===== src/rtl/keypad_encoder.sv =====
`default_nettype none
// ============================================================================
// Module   : keypad_encoder
// Brief    : Debounced 10-key entry shifting BCD digits into a m:ts time field.
//            Optional macro KEY_PRIORITY_EN resolves multi-key presses to the
//            highest-index key instead of flagging an error.
// Revision : 1.0 - initial release
// ============================================================================
module keypad_encoder #(
    parameter int DEBOUNCE_CYCLES = 4
) (
    input  logic       clk,
    input  logic       reset,
    input  logic [9:0] keypad,
    input  logic       enable,
    input  logic       clear,
    output logic [3:0] sec,
    output logic [3:0] t,
    output logic [3:0] min,
    output logic       valid,
    output logic       err
);

    localparam logic [7:0] C_CNT_LAST = 8'(DEBOUNCE_CYCLES - 1);

    typedef enum logic [1:0] {
        S_IDLE     = 2'd0,
        S_DEBOUNCE = 2'd1,
        S_HOLD     = 2'd2
    } state_t;

    state_t     r_state;
    state_t     w_state_next;
    logic [9:0] r_pattern;
    logic [9:0] w_pattern_next;
    logic [7:0] r_count;
    logic [7:0] w_count_next;
    logic       w_accept;

    logic       r_pend;
    logic [9:0] r_pend_pat;
    logic [3:0] w_high_idx;
    logic [3:0] w_key_count;
    logic       w_pat_ok;
    logic       w_room;
    logic       w_do_shift;
    logic       w_do_err;

    logic [3:0] r_sec;
    logic [3:0] r_tens;
    logic [3:0] r_min;
    logic       r_valid;
    logic       r_err;

    always_ff @(posedge clk or posedge reset) begin
        if (reset) begin
            r_state   <= S_IDLE;
            r_pattern <= 10'd0;
            r_count   <= 8'd0;
        end else begin
            r_state   <= w_state_next;
            r_pattern <= w_pattern_next;
            r_count   <= w_count_next;
        end
    end

    always_comb begin
        w_state_next   = r_state;
        w_pattern_next = r_pattern;
        w_count_next   = r_count;
        w_accept       = 1'b0;
        if (clear) begin
            w_state_next = S_IDLE;
            w_count_next = 8'd0;
        end else begin
            case (r_state)
                S_IDLE: begin
                    if (keypad != 10'd0 && enable) begin
                        w_pattern_next = keypad;
                        w_count_next   = 8'd0;
                        w_state_next   = S_DEBOUNCE;
                    end
                end
                S_DEBOUNCE: begin
                    if (!enable || keypad == 10'd0) begin
                        w_state_next = S_IDLE;
                        w_count_next = 8'd0;
                    end else if (keypad != r_pattern) begin
                        w_pattern_next = keypad;
                        w_count_next   = 8'd0;
                    end else if (r_count == C_CNT_LAST) begin
                        w_accept     = 1'b1;
                        w_count_next = 8'd0;
                        w_state_next = S_HOLD;
                    end else begin
                        w_count_next = r_count + 8'd1;
                    end
                end
                S_HOLD: begin
                    // Release is tracked even while entry is disabled.
                    if (keypad == 10'd0) begin
                        w_state_next = S_IDLE;
                    end
                end
                default: begin
                    w_state_next = S_IDLE;
                    w_count_next = 8'd0;
                end
            endcase
        end
    end

    // Accepted pattern is staged one cycle so valid/err land D+1 cycles after the press.
    always_ff @(posedge clk or posedge reset) begin
        if (reset) begin
            r_pend     <= 1'b0;
            r_pend_pat <= 10'd0;
        end else begin
            r_pend     <= w_accept;
            r_pend_pat <= r_pattern;
        end
    end

    always_comb begin
        w_high_idx  = 4'd0;
        w_key_count = 4'd0;
        for (int k = 0; k < 10; k++) begin
            if (r_pend_pat[k]) begin
                w_high_idx  = 4'(k);
                w_key_count = w_key_count + 4'd1;
            end
        end
    end

`ifdef KEY_PRIORITY_EN
    assign w_pat_ok = (w_key_count != 4'd0);
`else
    assign w_pat_ok = (w_key_count == 4'd1);
`endif

    assign w_room     = (r_sec <= 4'd5);
    assign w_do_shift = r_pend && !clear && w_pat_ok && w_room;
    assign w_do_err   = r_pend && !clear && !(w_pat_ok && w_room);

    always_ff @(posedge clk or posedge reset) begin
        if (reset) begin
            r_sec   <= 4'd0;
            r_tens  <= 4'd0;
            r_min   <= 4'd0;
            r_valid <= 1'b0;
            r_err   <= 1'b0;
        end else begin
            r_valid <= w_do_shift;
            r_err   <= w_do_err;
            if (clear) begin
                r_sec  <= 4'd0;
                r_tens <= 4'd0;
                r_min  <= 4'd0;
            end else if (w_do_shift) begin
                r_min  <= r_tens;
                r_tens <= r_sec;
                r_sec  <= w_high_idx;
            end
        end
    end

    assign sec   = r_sec;
    assign t     = r_tens;
    assign min   = r_min;
    assign valid = r_valid;
    assign err   = r_err;

endmodule
`default_nettype wire


===== config.mk =====
export PLATFORM = asap7
export DESIGN_NAME = keypad_encoder
export DESIGN_NICKNAME = d
export VERILOG_FILES = /design/src/rtl/keypad_encoder.sv
export SDC_FILE = /design/constraint.sdc
export NUM_CORES = 1
export LEC_CHECK = 0
export BUFFER_PORTS_ARGS = -buffer_cell BUFx2_ASAP7_75t_R
export CAP_MARGIN = 30
export CORE_MARGIN = 1
export CORE_UTILIZATION = 59
export CORNER = TC
export CTS_BUF_LIST = BUFx16f_ASAP7_75t_R
export DETAILED_ROUTE_END_ITERATION = 12
export PLACE_DENSITY_LB_ADDON = 0.3
export SETUP_SLACK_MARGIN = 20.0
export SYNTH_ARGS = -nofsm -noshare
export SYNTH_HDL_FRONTEND = slang
export SYNTH_SLANG_ARGS = --single-unit

===== constraint.sdc =====
# times in ps, capacitances in fF
create_clock -name clk -period 321 [get_ports clk]
set_input_delay 32.1 -clock clk [delete_from_list [all_inputs] [get_ports clk]]
set_output_delay 32.1 -clock clk [all_outputs]
set_load 0.5 [all_outputs]

# ---- Word level (Yosys, flattened, before mapping)
# Index checks and enable logic that the tools add are counted.
dict set report totals {
  ff_bits 45
  inputBits 14
  out_inout_bits 14
  elab_cells 100
}
dict set report op_classes {
  n_addsub 10
  order_cmp 1
  n_eq_ne 13
  muxes 47
  bitwise_logic 1
  n_reduce_logical 18
}
# operator n
set op_table {}
lappend op_table {{4-bit 2-to-1 mux} 23}
lappend op_table {{8-bit 2-to-1 mux} 5}
lappend op_table {{4-bit by 1-bit adder with 4-bit output (second input constant)} 9}
lappend op_table {{10-bit 2-to-1 mux} 3}
lappend op_table {{8-bit one-hot mux with 3 select lines} 1}
lappend op_table {{10-bit one-hot mux with 2 select lines} 1}
lappend op_table {{2-bit 2-to-1 mux} 6}
lappend op_table {{10-bit logical NOT} 1}
lappend op_table {{10-bit != test} 1}
lappend op_table {{10-bit nonzero test} 1}
lappend op_table {{8-bit by 1-bit adder with 8-bit output (second input constant)} 1}
lappend op_table {{8-bit by 2-bit equality test with 1-bit output (second input constant)} 1}
lappend op_table {{2-bit != test (second input constant)} 4}
lappend op_table {{4-bit != test (second input constant)} 2}
lappend op_table {{1-bit 2-to-1 mux} 7}
lappend op_table {{1-bit logical AND} 6}
lappend op_table {{3-bit != test (second input constant)} 2}
lappend op_table {{2-bit one-hot mux with 3 select lines} 1}
lappend op_table {{5-bit AND reduction} 1}
lappend op_table {{4-bit by 1-bit equality test with 1-bit output (second input constant)} 1}
lappend op_table {{4-bit by 3-bit less-or-equal comparator with 1-bit output (second input constant)} 1}
lappend op_table {{4-bit AND reduction} 1}
lappend op_table {{2-bit nonzero test} 2}
lappend op_table {{1-bit logical NOT} 3}
lappend op_table {{6 further kinds} 6}

# ---- Longest topological paths before layout
# Gate-level depths: netlist of the first run.
dict set report depth {
  depth_word 24
  ltp_mapped 7
  mapped_depth_nobuf 6
}

# ---- Worst setup path before layout of the first run
# OpenSTA, ideal clock, no wires.
dict set report synth_path {
  path_type {reg2reg}
  startpoint {register r_pend_pat[1]}
  endpoint {register r_sec[2], in the netlist sec[2]}
  setup_time_ps 18.7
  arrival_ps 268.8
  required_ps 302.3
  setup_slack_ps 33.4
  path_stages_with_launch 8
  n_path_buf 1
  period_less_slack_ps 287.6
  path_cell_list {DFFASRHQNx1 -> XNOR2x2 -> XNOR2x1 -> MAJx2 -> AND4x2 -> BUFx6f -> AND4x1 -> AO21x2}
}
dict set report synth_between {
  elab_chain_cells 21
}
# item line_no
set synth_lines {}
lappend synth_lines {{start, declared} 41} ;# logic [9:0] r_pend_pat;
lappend synth_lines {{start signal, assigned} 120} ;# r_pend_pat <= r_pattern;
lappend synth_lines {{4-bit 2-to-1 mux *} 128} ;# if (r_pend_pat[k]) begin
lappend synth_lines {{4-bit by 1-bit adder with 4-bit output} 130} ;# w_key_count = w_key_count + 4'd1;
lappend synth_lines {{4-bit 2-to-1 mux *} 128}
lappend synth_lines {{4-bit by 1-bit adder with 4-bit output} 130}
lappend synth_lines {{4-bit 2-to-1 mux *} 128}
lappend synth_lines {{4-bit by 1-bit adder with 4-bit output} 130}
lappend synth_lines {{4-bit 2-to-1 mux *} 128}
lappend synth_lines {{4-bit by 1-bit adder with 4-bit output} 130}
lappend synth_lines {{[4 not listed]} --}
lappend synth_lines {{4-bit 2-to-1 mux *} 128}
lappend synth_lines {{4-bit by 1-bit adder with 4-bit output} 130}
lappend synth_lines {{4-bit 2-to-1 mux *} 128}
lappend synth_lines {{4-bit by 1-bit adder with 4-bit output} 130}
lappend synth_lines {{4-bit 2-to-1 mux *} 128}
lappend synth_lines {{4-bit by 1-bit equality test with 1-bit output *} 138} ;# assign w_pat_ok = (w_key_count == 4'd1);
lappend synth_lines {{1-bit logical AND * (2 in series)} 142} ;# assign w_do_shift = r_pend && !clear && w_pat_ok && w_room;
lappend synth_lines {{2-bit nonzero test (no line) *} --}
lappend synth_lines {{end signal, assigned} 162} ;# r_sec <= w_high_idx;
lappend synth_lines {{end, declared} 49} ;# logic [3:0] r_sec;
# Mark *: on every way between the ends. The rest lies on a longest branch, timed or not.
# A chain may end at the register's enable or synchronous reset.

# ---- Worst setup path after layout of the first run
dict set report layout_path {
  startpoint {register r_pend_pat[1]}
  endpoint {register r_sec[3], in the netlist sec[3]}
}
# Same word-level chain as after synthesis.

==> results of run 1 <==
[layout make-up]
class	instances	area, um^2	share of cell area, %
Timing Repair Buffer	37	2.90	6.86
Clock inverter	3	0.175	0.414
Multi-Input combinational cell	141	15.3	36.2
Sequential cell	45	17.1	40.3
Tap cell	56	1.63	3.86
Inverter	38	1.66	3.93
Clock buffer	5	1.60	3.79
Tie cell	45	1.97	4.65
[registers in the layout, indices dropped and copies added, names as in the netlist]
| register | cells |
|---|---|
| valid | 1 |
| err | 1 |
| r_pend_pat | 10 |
| r_pend | 1 |
| r_state | 2 |
| r_count | 8 |
| r_pattern | 10 |
| t | 4 |
| sec | 4 |
| min | 4 |
[critical path, stage by stage, from the launching register on]
cell	delay [ps]
DFFASRHQNx1	69
XNOR2x2	41
XNOR2x1	24
MAJx2	28
AND4x2	56
NAND2x2	28
OAI22x1	22
[Yosys cell counts (all sizes together)]
library cell  count  area share [%]
TIEHI             1            0.13
XNOR2             5             2.4
AND3             19             4.8
BUF               6             1.8
OR3               3            0.76
OA222             1            0.51
OA211             1            0.34
AND5              1            0.34
NOR3              3             1.8
DFFASRHQN        45              49
OA21             14             4.1
OR2               1            0.25
XOR2             13             6.0
AND4              8             2.4
OAI22             1            0.42
OAI21             4             1.3
NOR2             12             3.0
MAJ               2            0.76
INV              38             4.8
OA31              1            0.63
NAND3             1            0.46
OR4               5             1.5
AO22              1            0.38
AND2             11             2.8
AO21             19             5.2
NAND2            15             3.8
[where the power goes]
part           switching [W]   total, W  leakage (nW)  internal [W]
logic              0.0000335  0.0000696          20.1     0.0000361
clock network      0.0000632   0.000173          2.71      0.000110
registers          0.0000111   0.000139          7.32      0.000128
[layer usage]
layer,global-route usage (%),vias up,part of all wire (%)
M1,-,869,-
M2,16.6,1198,36
M3,15.9,95,52
M4,3.17,20,8.2
M5,2.98,0,3.5
M6,0,0,0
M7,0,-,0
[per-stage QoR]
step                setup WS (ps)  hold WS (ps)
floorplan                    33.4          42.8
global placement             10.8          61.7
detailed placement           6.91          61.6
CTS                          21.5          18.9
global route                 19.1          18.0
finish                       27.3          19.4
[kinds of logic (layout without fill, tap and decap cells)]
family / after synthesis / after routing / share of synthesized area (%)
and+or+nand+nor: 79 / 79 / 21.9
other: 1 / 45 / 0.126
xor gates and xnor gates: 18 / 18 / 8.42
AOI/OAI and AO/OA: 42 / 42 / 13.0
DFF: 45 / 45 / 49.3
adders and majority gates: 2 / 2 / 0.758
buffers and inverters: 44 / 83 / 6.57
[worst paths after layout]
check	slack, ps	end	startpoint	cells past startpoint
max in group asynchronous	254	r_pattern[2]$_DFFE_PP0P_	reset	3
worst max-delay path	27	sec[3]$_DFFE_PP0P_	r_pend_pat[1]$_DFF_PP0_	6
min in group asynchronous	34	min[3]$_DFFE_PP0P_	reset	3
worst min register to register	62	err$_DFF_PP0_	r_pend$_DFF_PP0_	1
worst max register to register	27	sec[3]$_DFFE_PP0P_	r_pend_pat[1]$_DFF_PP0_	6
worst min-delay path	19	r_pattern[8]$_DFFE_PP0P_	keypad[8]	2
[what timing repair did]
item	4_1_cts	5_1_grt
pin swaps	0	1
hold buffers	0	0
setup endpoints to repair	13	11
gates resized for setup	1	0
setup buffers	0	2
==> flow_summary.ini, run 1 <==
[synth]
syn_inst = 231
ys_seq_elements = 45
ys_types = 32
syn_area_um2 = 34.6
ys_warn_count = 1
post_synth.cell_area_avg_um2 = 0.150
yosysSeqAreaShare_pct = 49.3

[die]
rows = 28
ios = 28
fp.dieW_um = 9.66
initial_core_util_pct = 60.1
die_y_um = 9.66
dieArea_um2 = 93.3
core-area_um2 = 57.6

[cts]
numCtsBuffers = 5
clock-root-buffer = BUFx16f
cts_max_level = 2
clkTransAtPathRegs_ps = 11
worstSkewPairLatency_ps = 40
cts_buffer_depth = 2
clkSinkCount = 45
cts_tree = done

[sta]
slew_viol_final = 0
finalSetupViolations = 0
slew_headroom_pct = 59.4
hold_violations = 0
tns_ps = 0
fin_worst_skew_ps = 2.62
finalCritPeriodShare_pct = 91.5
final.min_clock_period_ps = 294
worstMarginPinSlew_ps = 130
rsz0062_at_grt = no
fmax_ghz = 3.41

[placed_design]
dpl_cell_area_um2 = 40.3
gp_congestion = 0.536
dp.cells = 360
port_buffers = 27
dp_hpwl_um = 403

[pwr]
power_density_nw_per_um2 = 9040
power_leakage_nw = 30.2
ir_drop_v = 0.00468
power_w = 0.000382

[route]
drt_iter0_markers = 74
drt_pass1_iterations = 4
viasPerCell = 5.90
drc = 0
dr_total_vias = 2182
wl_m3_um = 279
wl_m4_um = 44
drt_wl_total_um = 536
antenna_left = 0
detail_route.wl_per_cell_um = 1.45
wl_m2_um = 192

[grt]
grt_pass1_vias = 2099
grt_max_degree = 46
track_usage_pct = 7.89
grt_pass1_wl_um = 915
grt_overflow = 0

[finish]
area_growth_pct = 22.2
stdcell_area_um2 = 42.3
nNetsFinal = 327
diodes = 0
fillers = 305
post-route-util_pct = 73.5
fin_cells = 370
layout_common_cells = DFFASRHQNx1 (45), TIEHIx1 (45), INVx1 (39)
final_layout_size_suffix_gt1_share_pct = 33.1

[min_path]
worstHoldPathType = input port to register

[worst_setup_path]
crit_type = register to register
worstPathMaxFanout = 13
endpoint_kind = register
crit_arrival_ps = 311
cp.required_ps = 338
cp-start-kind = register

[flow_run]
max-cap-violations = 0

[run_status]
status = finished clean
Note: power is estimated with default switching activity, not from simulation.
==> inputs of run 2 (changes only) <==
--- a/config.mk
+++ b/config.mk
@@ -6,8 +6,6 @@
 export NUM_CORES = 1
 export LEC_CHECK = 0
 export BUFFER_PORTS_ARGS = -buffer_cell BUFx2_ASAP7_75t_R
-export CAP_MARGIN = 30
-export CORE_MARGIN = 1
 export CORE_UTILIZATION = 59
 export CORNER = TC
 export CTS_BUF_LIST = BUFx16f_ASAP7_75t_R
==> constraint.sdc (replaced) <==
# times in ps, capacitances in fF
create_clock -name clk -period 321 [get_ports clk]
set_input_delay 48.15 -clock clk [delete_from_list [all_inputs] [get_ports clk]]
set_output_delay 48.15 -clock clk [all_outputs]
set_load 0.5 [all_outputs]
==> run 2 against run 1 <==
Effect of this change:
- clock-buffer cell count unchanged
- critical path depth unchanged
- highest routed layer unchanged
- utilization about the same
- combinational power up 1%
- via count up 1.1%
- worst hold slack better by 16 ps
- fmax up 0.38%
- largest cell class unchanged
- die area unchanged
- clock skew up 0.23 ps
- first-iteration DRC count down 27%
==> flow_summary.ini, run 2 (synthesis results as in run 1) <==
[route]
drc = 0
drt_iter0_markers = 54
detail_route.wl_per_cell_um = 1.54
antenna_left = 0
drt_wl_total_um = 567
viasPerCell = 5.98
drt_pass1_iterations = 2
dr_total_vias = 2206

[grt]
track_usage_pct = 8.07
grt_pass1_wl_um = 942
grt_max_degree = 46
grt_pass1_vias = 2130
grt_overflow = 0

[sta]
finalWorstSetupSlack_ps = 28.4
fmax_ghz = 3.42
tns_ps = 0
worstMarginPinSlew_ps = 135
rsz0062_at_grt = no
hold_violations = 0
finalSetupViolations = 0
final.min_clock_period_ps = 293
finalCritPeriodShare_pct = 91.1
holdWs_ps = 35.1
slew_viol_final = 0
fin_worst_skew_ps = 2.85
slew_headroom_pct = 57.7

[cts]
cts_max_level = 2
cts_buffer_depth = 2
clkTransAtPathRegs_ps = 12
cts_tree = done
worstSkewPairLatency_ps = 40
clkSinkCount = 45
numCtsBuffers = 5
clock-root-buffer = BUFx16f

[worst_setup_path]
endpoint_kind = register
worstPathMaxFanout = 13
reg2reg_from = r_pend_pat[8]$_DFF_PP0_
cp.required_ps = 338
slowest_stage = DFFASRHQNx1
r2r_cells = 6
crit_type = register to register
cp-start-kind = register
cp_cell_sequence = AND4x1, OA21x2, MAJx2, AND4x2, NAND2x2, OAI22x1
r2r-end = sec[3]$_DFFE_PP0P_
crit_arrival_ps = 310
regToRegSetupSlack_ps = 28
max_stage_delay_ps = 66

[finish]
layout_common_cells = DFFASRHQNx1 (45), TIEHIx1 (45), INVx1 (38)
area_growth_pct = 22.2
diodes = 0
nNetsFinal = 327
largest_registers = r_pattern x10, r_pend_pat x10, r_count x8
post-route-util_pct = 73.5
final_layout_size_suffix_gt1_share_pct = 33.2

[pwr]
power_leakage_nw = 30.2
power_density_nw_per_um2 = 9050
power_w = 0.000383
ir_drop_v = 0.00432

[flow_run]
max-cap-violations = 0

[die]
initial_core_util_pct = 60.1
ios = 28
fp.dieW_um = 9.66
dieArea_um2 = 93.3
rows = 28
die_y_um = 9.66
core-area_um2 = 57.6

[placed_design]
pre_cts_slack_ps = 4.78
dp_hpwl_um = 419
gp_congestion = 0.536
port_buffers = 27

[run_status]
status = finished clean

[min_path]
worstHoldPathType = input port to register
whs_path_depth = 2
min_from = keypad[2]
holdPathEnd = r_pattern[2]$_DFFE_PP0P_
## run 2: cell count changes in the layout (fill, tap and decap cells not counted), sizes merged
cell  previous run  this run
INV             41        40
## run 2: critical path: cells and delay by family, from the launching register on
family	cells	cell delay (ps)
compound gates	2	48
fa+ha+maj	1	25
flops	1	66
simple gates	3	128
## run 2: how the worst max path moves through the flow
| stage | startpoint | to | slack (ps) |
|---|---|---|---|
| global placement | r_pend_pat[1]$_DFF_PP0_ | sec[3]$_DFFE_PP0P_ | 8 |
| global route | r_pend_pat[8]$_DFF_PP0_ | sec[3]$_DFFE_PP0P_ | 21 |
| detailed placement | r_pend_pat[1]$_DFF_PP0_ | sec[3]$_DFFE_PP0P_ | 5 |
| floorplan | r_pend_pat[1]$_DFF_PP0_ | sec[2]$_DFFE_PP0P_ | 33 |
| finish | r_pend_pat[8]$_DFF_PP0_ | sec[3]$_DFFE_PP0P_ | 28 |
| CTS | r_pend_pat[1]$_DFF_PP0_ | sec[3]$_DFFE_PP0P_ | 23 |
## run 2: cell type report
class | instances | area (um^2)
tie cells | 45 | 1.97
well taps | 56 | 1.63
clock inverters | 2 | 0.131
inverters | 38 | 1.66
clock buffers | 5 | 1.60
fillers | 295 | 15.3
flip-flops and latches | 45 | 17.1
repair buffers | 37 | 2.96
multi-input cells | 141 | 15.3
## run 2: what timing repair did
item,4_1_cts,5_1_grt
setup buffers,1,2
resized for setup,1,0
hold buffers,0,0
hold endpoints to repair,0,0
endpoints found under the setup margin,13,11
pin swaps,0,1
## run 2: power breakdown
group          internal, W  switching [W]
clock network     0.000110      0.0000634
registers         0.000128      0.0000111
logic            0.0000366      0.0000340
## run 2: stage by stage
step	instance area, um^2	std cells
floorplan	36.5	275
finish	42.3	369
global placement	40.2	359
CTS	42.1	367
detailed placement	40.2	359
global route	42.3	369
## run 2: per-layer routing
metal	routed length [um]	vias to the layer above	track usage (%)
M1	-	868	-
M2	200	1208	16.5
M3	303	119	17.7
M4	49	11	2.90
M5	13	0	2.08
M6	0	0	0
M7	0	-	0
